`src/rtl/addsub_arbiter_if.sv`:
```
// Request/operand/result bundle between clients and addsub_arbiter.
// master: client side (drives req/operands), slave: arbiter side.
interface addsub_arbiter_if #(
  parameter int N = 4,
  parameter int R = 4
) ();
  localparam int W = (R > 1) ? $clog2(R) : 1;

  logic [R-1:0]   req;
  logic [R*N-1:0] x_bus;
  logic [R*N-1:0] y_bus;
  logic [R-1:0]   add_n_bus;
  logic [R-1:0]   lock;
  logic [R-1:0]   gnt;
  logic           busy;
  logic [N-1:0]   z;
  logic           c_out;
  logic           v;
  logic           valid;
  logic [W-1:0]   owner;

  modport master (
    output req, x_bus, y_bus, add_n_bus, lock,
    input  gnt, busy, z, c_out, v, valid, owner
  );

  modport slave (
    input  req, x_bus, y_bus, add_n_bus, lock,
    output gnt, busy, z, c_out, v, valid, owner
  );
endinterface

```
`src/rtl/addsub_arbiter.sv`:
```
// Round-robin arbiter sharing one N-bit add/sub among R requesters.
// Ports: clk, rst_n (async low), bus (slave: req/operands in; gnt,
// busy, z, c_out, v, valid, owner out). Optional ADDSUB_ARB_LOCK_EN
// lets the current owner hold the unit back-to-back via lock.
module addsub_arbiter #(
  parameter int N = 4,
  parameter int R = 4
) (
  input logic        clk,
  input logic        rst_n,
  addsub_arbiter_if.slave bus
);
  localparam int W = (R > 1) ? $clog2(R) : 1;

  typedef enum logic [1:0] {
    IDLE = 2'd0,
    EXEC = 2'd1,
    DONE = 2'd2
  } state_t;

  typedef struct packed {
    logic [N-1:0] x;
    logic [N-1:0] y;
    logic         sub;
  } opnd_t;

  state_t       state_q;
  state_t       state_d;
  opnd_t        op_q;
  logic [W-1:0] ptr_q;
  logic [W-1:0] cur_q;
  logic [W-1:0] nxt_ptr;
  logic [W-1:0] win;
  logic         lock_q;
  logic         lock_hit;
  logic         grant;

  logic [N-1:0] z_q;
  logic         c_q;
  logic         v_q;
  logic [W-1:0] own_q;

  logic [N-1:0] y_eff;
  logic [N:0]   full;
  logic [N-1:0] low;
  logic         v_c;

  logic [R-1:0] gnt_c;
  logic         busy_c;
  logic         valid_c;

  function automatic logic [W-1:0] rr_pick(
    input logic [R-1:0] r,
    input logic [W-1:0] p
  );
    logic [W-1:0] w;
    int idx;
    w = '0;
    // descending scan so the closest requester after p wins
    for (int k = R - 1; k >= 0; k--) begin
      idx = (int'(p) + k) % R;
      if (r[idx]) w = W'(idx);
    end
    return w;
  endfunction

  always_comb begin
    lock_hit = 1'b0;
`ifdef ADDSUB_ARB_LOCK_EN
    lock_hit = (state_q == DONE) &&
               bus.lock[cur_q] && bus.req[cur_q];
`endif
    win   = lock_hit ? cur_q : rr_pick(bus.req, ptr_q);
    grant = (state_q != EXEC) && (|bus.req);
  end

`ifndef ADDSUB_ARB_LOCK_EN
  logic unused_lock;
  assign unused_lock = ^bus.lock;
`endif

  assign nxt_ptr = (cur_q == W'(R - 1)) ? '0 : cur_q + 1'b1;

  // shared datapath: subtract is X + ~Y + 1
  always_comb begin
    y_eff = op_q.sub ? ~op_q.y : op_q.y;
    full  = {1'b0, op_q.x} + {1'b0, y_eff} +
            {{N{1'b0}}, op_q.sub};
    // low[N-1] is the carry into the MSB stage
    low   = {1'b0, op_q.x[N-2:0]} +
            {1'b0, y_eff[N-2:0]} +
            {{(N-1){1'b0}}, op_q.sub};
    v_c   = low[N-1] ^ full[N];
  end

  always_ff @(posedge clk or negedge rst_n) begin
    if (!rst_n) state_q <= IDLE;
    else        state_q <= state_d;
  end

  always_comb begin
    state_d = state_q;
    unique case (state_q)
      IDLE:    state_d = grant ? EXEC : IDLE;
      EXEC:    state_d = DONE;
      DONE:    state_d = grant ? EXEC : IDLE;
      default: state_d = IDLE;
    endcase
  end

  always_comb begin
    gnt_c   = '0;
    if (state_q == EXEC) gnt_c[cur_q] = 1'b1;
    busy_c  = (state_q == EXEC) ||
              ((state_q == DONE) && grant);
    valid_c = (state_q == DONE);
  end

  always_ff @(posedge clk or negedge rst_n) begin
    if (!rst_n) begin
      op_q   <= '0;
      cur_q  <= '0;
      lock_q <= 1'b0;
      ptr_q  <= '0;
      z_q    <= '0;
      c_q    <= 1'b0;
      v_q    <= 1'b0;
      own_q  <= '0;
    end else begin
      if (grant) begin
        op_q.x   <= bus.x_bus[int'(win)*N +: N];
        op_q.y   <= bus.y_bus[int'(win)*N +: N];
        op_q.sub <= bus.add_n_bus[win];
        cur_q    <= win;
        lock_q   <= lock_hit;
      end
      if (state_q == EXEC) begin
        z_q   <= full[N-1:0];
        c_q   <= full[N];
        v_q   <= v_c;
        own_q <= cur_q;
        // a locked re-grant keeps the pointer where it was
        if (!lock_q) ptr_q <= nxt_ptr;
      end
    end
  end

  assign bus.gnt   = gnt_c;
  assign bus.busy  = busy_c;
  assign bus.valid = valid_c;
  assign bus.z     = z_q;
  assign bus.c_out = c_q;
  assign bus.v     = v_q;
  assign bus.owner = own_q;
endmodule
```
`src/flat_wrapper.sv`:
```
// flat-port wrapper written by rule: the top's interface ports become plain ports
module addsub_arbiter_flat 
#(
  parameter int N = 4,
  parameter int R = 4
)
  (clk, rst_n, bus_req, bus_x_bus, bus_y_bus, bus_add_n_bus, bus_lock, bus_gnt, bus_busy, bus_z, bus_c_out, bus_v, bus_valid, bus_owner);
  addsub_arbiter_if #(.N(N), .R(R)) bus_i ();
  input logic clk;
  input logic rst_n;
  input wire logic [$bits(bus_i.req)-1:0] bus_req;
  input wire logic [$bits(bus_i.x_bus)-1:0] bus_x_bus;
  input wire logic [$bits(bus_i.y_bus)-1:0] bus_y_bus;
  input wire logic [$bits(bus_i.add_n_bus)-1:0] bus_add_n_bus;
  input wire logic [$bits(bus_i.lock)-1:0] bus_lock;
  output wire logic [$bits(bus_i.gnt)-1:0] bus_gnt;
  output wire logic [$bits(bus_i.busy)-1:0] bus_busy;
  output wire logic [$bits(bus_i.z)-1:0] bus_z;
  output wire logic [$bits(bus_i.c_out)-1:0] bus_c_out;
  output wire logic [$bits(bus_i.v)-1:0] bus_v;
  output wire logic [$bits(bus_i.valid)-1:0] bus_valid;
  output wire logic [$bits(bus_i.owner)-1:0] bus_owner;
  assign bus_i.req = bus_req;
  assign bus_i.x_bus = bus_x_bus;
  assign bus_i.y_bus = bus_y_bus;
  assign bus_i.add_n_bus = bus_add_n_bus;
  assign bus_i.lock = bus_lock;
  assign bus_gnt = bus_i.gnt;
  assign bus_busy = bus_i.busy;
  assign bus_z = bus_i.z;
  assign bus_c_out = bus_i.c_out;
  assign bus_v = bus_i.v;
  assign bus_valid = bus_i.valid;
  assign bus_owner = bus_i.owner;
  addsub_arbiter #(.N(N), .R(R)) u_core (.clk(clk), .rst_n(rst_n), .bus(bus_i));
endmodule
```
`config.mk`:
```
export PLATFORM = asap7
export DESIGN_NAME = addsub_arbiter_flat
export DESIGN_NICKNAME = d
export VERILOG_FILES = /design/src/rtl/addsub_arbiter_if.sv /design/src/rtl/addsub_arbiter.sv /design/src/flat_wrapper.sv
export SDC_FILE = /design/constraint.sdc
export NUM_CORES = 1
export LEC_CHECK = 0
export ABC_AREA = 1
export BUFFER_PORTS_ARGS = -buffer_cell BUFx2_ASAP7_75t_R
export CELL_PAD_IN_SITES_DETAIL_PLACEMENT = 0
export CELL_PAD_IN_SITES_GLOBAL_PLACEMENT = 1
export CORE_MARGIN = 1
export CORE_UTILIZATION = 41
export CORNER = TC
export DETAILED_ROUTE_END_ITERATION = 7
export GPL_TIMING_DRIVEN = 0
export HOLD_SLACK_MARGIN = 10.0
export PLACE_DENSITY = 0.91
export SYNTH_ARGS = -nofsm -noshare
export SYNTH_HDL_FRONTEND = slang
export SYNTH_SLANG_ARGS = --single-unit
```
`constraint.sdc`:
```
# times in ps, capacitances in fF
create_clock -name clk -period 350 [get_ports clk]
set_clock_uncertainty 10 [all_clocks]
set_input_delay 17.5 -clock clk [delete_from_list [all_inputs] [get_ports clk]]
set_output_delay 17.5 -clock clk [all_outputs]
set_load 5 [all_outputs]
```
# Word-level counts from Yosys, hierarchy flattened
# Index checks and enable logic that the tools add are counted.
op_classes:
  mux: 24
  bitwise: 5
  addsub: 8
  eq_ne: 4
  shifts: 2
  magnitude_cmp: 7
  reduce_logical: 10
ops:
  columns: ["operator", "n"]
  rows:
  - ["variable part select 16 x 5 -> 4 bit", 2]
  - ["less-than comparator 3 x 4 -> 1 bit, second input constant", 3]
  - ["binary-select mux 1 bit (select 2 bit)", 5]
  - ["two-way mux 1 bit", 10]
  - ["two-way mux 2 bit", 5]
  - ["less-than comparator 2 x 3 -> 1 bit, second input constant", 3]
  - ["two-way mux 4 bit", 2]
  - ["OR reduction 2 bit", 4]
  - ["adder 4 x 4 -> 5 bit", 1]
  - ["adder 5 x 1 -> 5 bit", 1]
  - ["adder 2 x 1 -> 2 bit, second input constant", 2]
  - ["adder 2 bit, second input constant", 2]
  - ["adder 3 x 3 -> 4 bit", 1]
  - ["adder 4 x 1 -> 4 bit", 1]
  - ["== test 2 bit, second input constant", 2]
  - ["inverter 4 bit", 1]
  - ["case mux 2 bit (2 select lines)", 1]
  - ["OR reduction 4 bit", 1]
  - ["AND 1 bit, first input constant", 3]
  - ["logical AND 1 bit", 3]
  - ["demux 1 bit (select 2 bit)", 1]
  - ["== test 2 x 1 -> 1 bit, second input constant", 1]
  - ["greater-or-equal comparator 2 x 1 -> 1 bit, second input constant", 1]
  - ["zero test 2 bit", 1]
  - ["other kinds (3)", 3]
totals:
  elab_cells: 70
  inputBits: 46
  output_inout_bits: 14
  reg_bits: 23

# Longest topological paths before layout
# Gate-level depths: netlist (run 1).
logic_depth:
  ltp_word: 12
  depth_mapped: 12
  depth_no_buf: 11

# Worst setup path after synthesis (run 1)
# OpenSTA, ideal clock, no wires.
synth_path:
  path_type: "reg-to-reg"
  from: "register u_core.ptr_q[0]"
  to: "register u_core.op_q[0] (netlist name)"
  setup_ps: 22.5
  path_buffers: 2
  slack_ps: 26.8
  arrival_time_ps: 290.7
  path_stages_with_launch: 13
  synth_period_minus_slack_ps: 323.2
  cell_sequence: "DFFASRHQNx1 -> INVx2 -> NAND2x1 -> AOI21x1 -> NOR2x2 -> INVx2 -> AOI21x1 -> NAND2x1 -> BUFx6f -> BUFx12f -> AND3x1 -> OAI21x1 -> AOI21x1"
synth_between:
  elab_chain_len: 10
  elab_cells_between_ends: 20
  classes_between: "add/sub: 3; mux: 17"
synth_rtl:
  columns: ["item", "line", "rtl"]
  rows:
  - ["start: declaration", "addsub_arbiter.sv:30", "logic [W-1:0] ptr_q;"]
  - ["start signal: assignment", "addsub_arbiter.sv:143", "if (!lock_q) ptr_q <= nxt_ptr;"]
  - ["adder 2 bit", "addsub_arbiter.sv:61", "idx = (int'(p) + k) % R;"]
  - ["binary-select mux 1 bit (select 2 bit)", "addsub_arbiter.sv:62", "if (r[idx]) w = W'(idx);"]
  - ["two-way mux 1 bit (not written as such) (2 in a row)", "addsub_arbiter.sv:62", null]
  - ["two-way mux 2 bit (3 in a row)", "addsub_arbiter.sv:62", null]
  - ["two-way mux 2 bit *", "addsub_arbiter.sv:62", null]
  - ["binary-select mux 1 bit (select 2 bit) *", "addsub_arbiter.sv:133", "op_q.sub <= bus.add_n_bus[win];"]
  - ["two-way mux 1 bit (not written as such) *", "addsub_arbiter.sv:133", null]
  - ["end: declaration", "addsub_arbiter.sv:29", "opnd_t op_q;"]
# Mark *: on every way between the ends. The rest lies on a longest branch, timed or not. The select of a mux whose other input is x is not followed.
# A chain may end at the register's enable or synchronous reset.

# Final worst setup path (run 1)
# Ends and elaborated chain as after synthesis.

==> results of run 1 <==
[metal layers]
layer / track usage [%] / vias to the layer above / share of wire, %
M1: - / 1031 / -
M2: 15.2 / 1283 / 38
M3: 15.4 / 138 / 49
M4: 2.22 / 21 / 9.0
M5: 2.54 / 0 / 4.1
M6: 0 / 0 / 0
M7: 0 / - / 0
[final cells by class]
| cell class | count | share of cell area (%) |
|---|---|---|
| Multi-Input combinational cell | 155 | 39.5 |
| Timing Repair Buffer | 127 | 22.4 |
| Sequential cell | 23 | 20.9 |
| Inverter | 55 | 5.90 |
| Tap cell | 60 | 4.19 |
| Buffer | 9 | 3.74 |
| Tie cell | 23 | 2.41 |
| Clock buffer | 4 | 1.01 |
[power by group through the flow]
stage | clock [mW] | sequential, mW | combinational, mW
after global placement | 0 | 0.171 | 0.710
after global routing | 0.0477 | 0.172 | 0.777
after detailed placement | 0 | 0.172 | 0.716
final | 0.0450 | 0.169 | 0.741
after floorplan | 0 | 0.168 | 0.638
after CTS | 0.0450 | 0.169 | 0.730
[how the worst min path moves through the flow]
stage	from	end	slack [ps]	cells past startpoint
global route	bus_y_bus[10]	u_core.op_q[3]	11	6
CTS	bus_add_n_bus[2]	u_core.op_q[0]	10	6
global placement	rst_n	u_core.bus.z[3]	26	1
finish	bus_add_n_bus[2]	u_core.op_q[0]	10	6
detailed placement	rst_n	u_core.bus.z[3]	27	1
floorplan	rst_n	u_core.bus.c_out	-14	0
[placed cells by master, fill, tap and decap left out, types with 2 or more instances in the layout]
cell	n
TIEHIx1	23
INVx2	2
OAI21x1	13
BUFx6f	2
NAND2x2	7
XOR2x2	2
AND3x1	16
INVx1	52
AOI21x1	43
BUFx12f	4
NAND2x1	16
OA21x2	2
NOR2x1	20
BUFx2	129
DFFASRHQNx1	23
FAx1	3
XNOR2x2	2
BUFx3	3
AND2x2	13
AO21x1	13
[synth_stat cells, types with 4 or more instances]
master and n:
DFFASRHQNx1 23, NOR2x1 20, INVx1 52, NAND2x1 18, AOI21x1 43, OAI21x1 13
NAND2x2 5, BUFx12f 4, AO21x1 13, AND2x2 13, AND3x1 16
[timing repair]
item | 4_1_cts | 5_1_grt
resized for setup | 0 | 3
setup buffers | 0 | 2
hold buffers | 70 | 0
endpoints found under the hold margin | 32 | 0
setup endpoints to repair | 0 | 9
[kinds of logic after synthesis]
kind of cell             share of synthesized area (%)
AO/OA/AOI/OAI                                     27.5
XOR/XNOR                                          2.80
adder cells (fa/ha/maj)                           2.10
buffers and inverters                             13.8
flip-flops                                        29.9
other                                            0.150
AND/OR/NAND/NOR                                   23.8
[metrics by stage]
stage	setup TNS, ps	worst slack [ps]	std cells	power [mW]	hold WS (ps)
after floorplan	0	26.8	265	0.806	-13.7
after global placement	0	8.91	380	0.882	26.0
after detailed placement	0	8.32	380	0.888	26.5
after CTS	0	2.47	454	0.944	10.0
after global routing	-45.3	-11.4	456	0.997	11.1
final	0	0.995	456	0.954	9.81
[worst reg2reg max path, stage by stage (launching register included)]
cell and delay (ps):
DFFASRHQNx1 86, BUFx12f 31, XNOR2x1 31, OAI21x1 18, NAND2x1 15, NOR2x1 13, OAI21x1 17, BUFx4f 30
BUFx12f 27, AND3x1 30, OAI21x1 13, AOI21x1 12
[state kept, by name, indices dropped and copies added, names as in the netlist]
signal and count:
u_core.op_q 9, u_core.bus.z 4, u_core.bus.owner 2, u_core.cur_q 2
u_core.ptr_q 2, u_core.state_q 2, u_core.bus.c_out 1, u_core.bus.v 1
==> flow_metrics.tcl, run 1 <==
set metrics [dict create \
    outcome "completed" \
    wl_um 633 \
    comb_power_share_pct 77.6 \
    worst-endpoint-required_ps 373 \
    path_depth 11 \
    synth_top_cell_by_area "DFFASRHQNx1" \
    drc 0 \
    syn_area_um2 29.1 \
    setup_viol 0 \
    gp_congestion 0.527 \
    cp_max_fo 10 \
    htreeDepth 1 \
    power.switching_mw 0.479 \
    wl_per_cell_um 1.39 \
    crit-reg2reg-launch "u_core.ptr_q[0]" \
    die_height_um 10.4 \
    io_buffer_count 55 \
    die_x_um 10.4 \
    pwr-share-clk_pct 4.7 \
    num_antenna_cells 0 \
    rsz0062_at_grt "yes" \
    crit_type "flip-flop to flip-flop" \
    crit_path_end "u_core.op_q[0]" \
    post-dp-hpwl_um 448 \
    cts_tree "done" \
    fin_crit_ps 349 \
    clk_pin_slew_ps 41 \
    period_share_pct 99.7 \
    die_area_um2 109 \
    routed-wl-m4_um 57 \
    synth_area_per_cell_um2 0.120 \
    crit_family "flip-flops" \
    ys_warn_count 1 \
    cp.arrival_ps 372 \
    grt_use_total_pct 7.29 \
    tightest_slew_ps 98.9 \
    syn_to_final_growth_pct 43.3 \
    drtIter0Drc 32 \
    slew_viol_final 0 \
    max_cap_violations 0 \
    p_leak_nw 29.2 \
    p_int_mw 0.475 \
    cts_made_buffers 3 \
    worstReg2RegEnd "u_core.op_q[0]" \
    core_area_um2 67.8 \
    crit_path_start "u_core.ptr_q[0]" \
    m2_length_um 239 \
    multi_input_area_um2 16.5 \
    synth.yosys.seq_area_share_pct 29.9 \
    finalHoldViolations 0 \
    first_global_vias 2434 \
    placed_area_um2 35.9 \
    crit_slowest_cell "DFFASRHQNx1" \
    grt-ovfl-total 0 \
    hp-class "primary input to flip-flop" \
    nets 446 \
    routed_via_density 5.42 \
    max_stage_delay_ps 86 \
    num_rows 30 \
    startpoint_type "flip-flop" \
    cts_buffer_depth 2 \
    seqCellArea_um2 8.72 \
    vias 2473 \
    p_sw_share_pct 50.2 \
    grt_max_degree 24 \
    worst-path-buf-inv 3 \
    m3_length_um 309 \
    synth_top_area_share_pct 29.9 \
    ir_drop_mv 5.54 \
    clkLatencyLatePin_ps 49 \
    r2r_setup_slack_ps 1 \
    cts-root-buf "BUFx2" \
    path_common_cell "OAI21x1" \
    synth_cells 243 \
    rr_worst_depth 11 \
    synth_area_leaders "DFFASRHQNx1 30%, AOI21x1 17%, INVx1 7.8%, NOR2x1 6.0%, NAND2x1 5.4%" \
    max_freq_mhz 2870 \
    antenna_left 0 \
    slew_headroom_pct 69.1 \
    p_per_area_nw_per_um2 22900 \
    ys_ff_latch 23 \
    grt_pass1_wl_um 1050 \
    initial_core_util_pct 43.0 \
    synth_cell_types 26 \
    crit_path_end_kind "flip-flop" \
    final_core_util_pct 61.6 \
    drive_above_1_share_pct 43.2 \
    dr.pass1.iters 2 \
    async_flop_share_pct 100 \
    cp_cell_sequence "BUFx12f, XNOR2x1, OAI21x1, NAND2x1, NOR2x1, OAI21x1, BUFx4f, BUFx12f, AND3x1, OAI21x1, AOI21x1" \
    seqPwrFrac_pct 17.7 \
    fin_area_um2 41.8 \
    ys.flop_type "DFFASRHQNx1" \
    fillCellCount 386 \
    pin_count 60 \
    clkSinkCount 23 \
]
Note: power is estimated with default switching activity, not from simulation.
==> run 2: changes to the inputs <==
--- a/config.mk
+++ b/config.mk
@@ -5,12 +5,11 @@
 export SDC_FILE = /design/constraint.sdc
 export NUM_CORES = 1
 export LEC_CHECK = 0
-export ABC_AREA = 1
 export BUFFER_PORTS_ARGS = -buffer_cell BUFx2_ASAP7_75t_R
 export CELL_PAD_IN_SITES_DETAIL_PLACEMENT = 0
 export CELL_PAD_IN_SITES_GLOBAL_PLACEMENT = 1
 export CORE_MARGIN = 1
-export CORE_UTILIZATION = 41
+export CORE_UTILIZATION = 40
 export CORNER = TC
 export DETAILED_ROUTE_END_ITERATION = 7
 export GPL_TIMING_DRIVEN = 0
==> constraint.sdc (replaced) <==
# times in ps, capacitances in fF
create_clock -name clk -period 350 [get_ports clk]
set_clock_uncertainty 10 [all_clocks]
set_input_delay 70 -clock clk [delete_from_list [all_inputs] [get_ports clk]]
set_output_delay 70 -clock clk [all_outputs]
set_load 5 [all_outputs]
==> flow_metrics.tcl, run 2 <==
set metrics [dict create \
    antenna_left 0 \
    ys_warn_count 1 \
    post-dp-hpwl_um 368 \
    wl_per_cell_um 1.43 \
    cp.arrival_ps 359 \
    fin_setup_tns_ps 0 \
    core_area_um2 54.7 \
    placed_area_um2 29.5 \
    dr.pass1.iters 6 \
    die_height_um 9.57 \
    multi_input_area_um2 12.1 \
    crit-reg2reg-launch "u_core.op_q[1]" \
    slew_viol_final 0 \
    drtIter0Drc 54 \
    io_buffer_count 55 \
    wl_um 439 \
    synth_cells 167 \
    slew_headroom_pct 68.0 \
    p_leak_nw 19.6 \
    cts_buffer_depth 2 \
    synth_area_per_cell_um2 0.137 \
    num_rows 27 \
    cts-root-buf "BUFx2" \
    tightest_slew_ps 102 \
    grt_max_degree 24 \
    drc 0 \
    ys_ff_latch 23 \
    grt_pass1_wl_um 747 \
    period_share_pct 95.4 \
    clkLatencyLatePin_ps 48 \
    ys.flop_type "DFFASRHQNx1" \
    max_freq_mhz 2990 \
    syn_to_final_growth_pct 33.1 \
    syn_area_um2 22.9 \
    synth_top_area_share_pct 38.0 \
    die_x_um 9.57 \
    synth_top_cell_by_area "DFFASRHQNx1" \
    synth_xor_area_share_pct 2.80 \
    clkSinkCount 23 \
    initial_core_util_pct 41.9 \
    fin_crit_ps 334 \
    synth_cell_types 25 \
    outcome "completed" \
    routed-wl-m4_um 61 \
    m2_length_um 165 \
    setup_viol 0 \
    gp_congestion 0.512 \
    drive_above_1_share_pct 47.4 \
    cts_made_buffers 3 \
    cp_max_fo 2 \
    mostFrequentLayoutCell "BUFx2" \
    finalHoldViolations 0 \
    yosys-top-cells-count "30 x INVx1, 23 x AND2x2, 23 x DFFASRHQNx1" \
    cts_hold_buffers 0 \
    synth_area_leaders "DFFASRHQNx1 38%, AO221x1 13%, AND2x2 8.8%, INVx1 5.7%, OA211x2 5.1%" \
    fin_area_um2 30.5 \
    synthAdderAreaFrac_pct 2.67 \
    die_area_um2 91.6 \
    clk_pin_slew_ps 39 \
    vias 1835 \
    hp-class "primary input to async pin" \
    crit_path_start "u_core.op_q[1]" \
    synthMostInstantiatedCell "INVx1" \
    ir_drop_mv 3.69 \
    synthSimpleGateAreaFrac_pct 17.3 \
    num_antenna_cells 0 \
    m3_length_um 194 \
    seqCellArea_um2 8.72 \
    rsz0062_at_grt "no" \
    most-common-layout-cells "63 x BUFx2, 28 x INVx1, 23 x AND2x2, 23 x DFFASRHQNx1, 23 x TIEHIx1" \
    p_per_area_nw_per_um2 18900 \
    synth_comb_area_leader "compound AO/OA/AOI/OAI gates" \
    synth-compound-area-share_pct 29.6 \
    htreeDepth 1 \
    cts_tree "done" \
    grt-ovfl-total 0 \
    grt_use_total_pct 6.28 \
    routed_via_density 5.98 \
    startpoint_type "flip-flop" \
    max_cap_violations 0 \
    fillCellCount 328 \
    crit_type "flip-flop to flip-flop" \
    first_global_vias 1747 \
    final_core_util_pct 55.8 \
    pin_count 60 \
    synth.yosys.seq_area_share_pct 38.0 \
    largest_register "u_core.op_q" \
    async_flop_share_pct 100 \
    crit_path_end_kind "flip-flop" \
    worst-endpoint-required_ps 375 \
    largest_reg_flops 9 \
    nets 303 \
]
-- run 2: through the flow --
step                setup WS [ps]  hold slack [ps]  power (mW)  std cells
global placement             5.50             48.2       0.520        298
CTS                         0.120             18.6       0.571        304
global route                 1.25             16.8       0.600        307
finish                       15.9             16.7       0.576        307
floorplan                    27.0             38.8       0.468        189
detailed placement           2.25             48.9       0.525        298
-- run 2: cells by family (layout without fill, tap and decap cells) --
group,after synthesis,after routing
compound gates,53,53
simple gates,45,45
buf+inv,38,102
flops,23,23
xor+xnor,4,4
fa+ha+maj,3,3
other cells,1,23
-- run 2: worst max-delay path, stage by stage (launching register included) --
cell and delay [ps]:
DFFASRHQNx1 67, INVx1 14, AND2x2 22, AO21x1 26
FAx1 22, INVx1 18, FAx1 37, INVx1 22
OR3x1 31, OA211x2 36, AOI21x1 13
-- run 2: final timing paths --
| check | to | slack [ps] | depth (start not counted) |
|---|---|---|---|
| worst max-delay path | u_core.bus.v | 16 | 10 |
| min in group clk | u_core.bus.v | 46 | 1 |
| worst min-delay path | u_core.bus.owner[1] | 17 | 1 |
| worst max register to register | u_core.bus.v | 16 | 10 |
| max in group asynchronous | u_core.bus.z[2] | 284 | 1 |
| worst min register to register | u_core.bus.v | 46 | 1 |
-- run 2: area by class of cell --
type                    instances  area share [%]
repair buffers                 60            14.6
plain buffers                   8            3.01
clock buffers                   4            1.39
inverters                      30            4.44
tie cells                      23            3.30
well taps                      54            5.16
flip-flops and latches         23            28.6
multi-input cells             105            39.6
-- run 2: timing repair --
item                                    in CTS  in global routing
endpoints found under the setup margin       3                  4
setup buffers                                2                  3
gates resized for setup                      4                  3
-- run 2: report_power, final --
part | total (mW) | internal [mW] | switching [mW]
logic | 0.370 | 0.185 | 0.184
clock network | 0.0441 | 0.0208 | 0.0232
registers | 0.162 | 0.136 | 0.0259
total | 0.576 | 0.342 | 0.234
-- run 2: layer usage --
layer	part of all wire [%]	track usage, %
M2	38	13.9
M3	44	11.2
M4	14	3.49
M5	4.1	2.45
M6	0	0
M7	0	0
==> run 3: changes to the inputs <==
==> constraint.sdc (replaced) <==
# times in ps, capacitances in fF
create_clock -name clk -period 350 [get_ports clk]
set_clock_uncertainty 10 [all_clocks]
set_input_delay 87.5 -clock clk [delete_from_list [all_inputs] [get_ports clk]]
set_output_delay 87.5 -clock clk [all_outputs]
set_load 5 [all_outputs]
==> flow_metrics.tcl, run 3 (synthesis results as in run 2) <==
set metrics [dict create \
    first_global_vias 1751 \
    period_share_pct 97.2 \
    ir_drop_mv 3.70 \
    grt_pass1_wl_um 753 \
    clkLatencyLatePin_ps 48 \
    slew_viol_final 0 \
    die_height_um 9.57 \
    grt_use_total_pct 6.33 \
    multi_input_area_um2 12.1 \
    vias 1844 \
    crit-reg2reg-launch "u_core.op_q[1]" \
    drive_above_1_share_pct 48.0 \
    wl_um 446 \
    post-dp-hpwl_um 368 \
    routed-wl-m4_um 59 \
    fin_crit_ps 340 \
    routed_via_density 5.95 \
    num_antenna_cells 0 \
    clk_pin_slew_ps 39 \
    pre_cts_ws_ps -15.2 \
    clkSinkCount 23 \
    r2r_setup_slack_ps 16 \
    max_cap_violations 0 \
    nets 306 \
    drc 0 \
    cp_max_fo 4 \
    drtIter0Drc 44 \
    fillCellCount 323 \
    syn_to_final_growth_pct 34.2 \
    seqCellArea_um2 8.72 \
    p_per_area_nw_per_um2 18900 \
    cts_tree "done" \
    final_core_util_pct 56.2 \
    dr.pass1.iters 6 \
    core_area_um2 54.7 \
    cts_hold_buffers 0 \
    grt-ovfl-total 0 \
    cp.arrival_ps 243 \
    gp_congestion 0.512 \
    crit_type "flip-flop to output port" \
    setup_viol 0 \
    rsz0062_at_grt "no" \
    largest_register "u_core.op_q" \
    die_x_um 9.57 \
    rr_worst_depth 10 \
    worstReg2RegEnd "u_core.bus.v" \
    finalHoldViolations 0 \
    placed_area_um2 29.5 \
    mostFrequentLayoutCell "BUFx2" \
    pin_count 60 \
    m2_length_um 172 \
    max_freq_mhz 2940 \
    hp-class "primary input to async pin" \
    worst-endpoint-required_ps 253 \
    power.total_mw 0.580 \
    initial_core_util_pct 41.9 \
    grt_max_degree 24 \
    io_buffer_count 55 \
    fin_ws_ps 9.68 \
    m3_length_um 195 \
    slew_headroom_pct 68.0 \
    cts_buffer_depth 2 \
    startpoint_type "flip-flop" \
    outcome "completed" \
    crit_path_end_kind "output port" \
    most-common-layout-cells "61 x BUFx2, 28 x INVx1, 23 x AND2x2, 23 x DFFASRHQNx1, 23 x TIEHIx1" \
    htreeDepth 1 \
    cts-root-buf "BUFx2" \
    wl_per_cell_um 1.44 \
    num_rows 27 \
    largest_reg_flops 9 \
    antenna_left 0 \
    cts_made_buffers 3 \
    tightest_slew_ps 102 \
    p_leak_nw 20.0 \
    fin_area_um2 30.8 \
    die_area_um2 91.6 \
]
==> run 3: where the power goes <==
| group | switching [mW] | internal (mW) |
|---|---|---|
| clock network | 0.0233 | 0.0208 |
| registers | 0.0259 | 0.136 |
| logic | 0.186 | 0.189 |
==> run 3: final cells by class <==
cell class                      count  share of cell area, %
Inverter                           30                   4.41
Tap cell                           54                   5.12
Buffer                              8                   2.89
Tie cell                           23                   3.27
Multi-Input combinational cell    105                   39.2
Timing Repair Buffer               63                   15.4
Sequential cell                    23                   28.3
Clock buffer                        4                   1.37
==> run 3: routing by layer <==
layer	share of wire (%)	global-route usage [%]
M2	39	13.9
M3	44	11.3
M4	13	3.49
M5	4.0	2.45
M6	0	0
M7	0	0
==> run 3: worst max path at each step <==
stage                      start         end  slack [ps]  cells after the start
6_report       u_core.state_q[1]    bus_busy          10                      5
3_5_place_dp   u_core.state_q[0]  bus_gnt[1]         -15                      6
3_3_place_gp   u_core.state_q[0]  bus_gnt[1]         -12                      6
2_1_floorplan  u_core.state_q[0]  bus_gnt[1]          19                      5
4_1_cts        u_core.state_q[1]  bus_gnt[2]        -0.4                      5
5_1_grt        u_core.state_q[1]    bus_busy           1                      5
==> run 3: what timing repair did <==
item,CTS,global route
setup buffers,4,4
gates cloned,0,0
endpoints found under the hold margin,0,0
resized for setup,7,1
endpoints found under the setup margin,4,6
pin swaps,1,2
==> run 3: stage by stage <==
stage / TNS (ps) / instances / hold WS [ps]
after global placement: -20.9 / 298 / 48.2
after CTS: -0.389 / 306 / 36.1
after detailed placement: -27.1 / 298 / 48.9
final: 0 / 310 / 34.2
after floorplan: 0 / 189 / 46.0
after global routing: 0 / 310 / 34.3
==> run 3: worst max-delay path: stages, from the launching register on <==
cell	delay (ps)
DFFASRHQNx1	77
BUFx3	29
INVx1	19
AND2x2	25
AO21x1	18
BUFx2	27
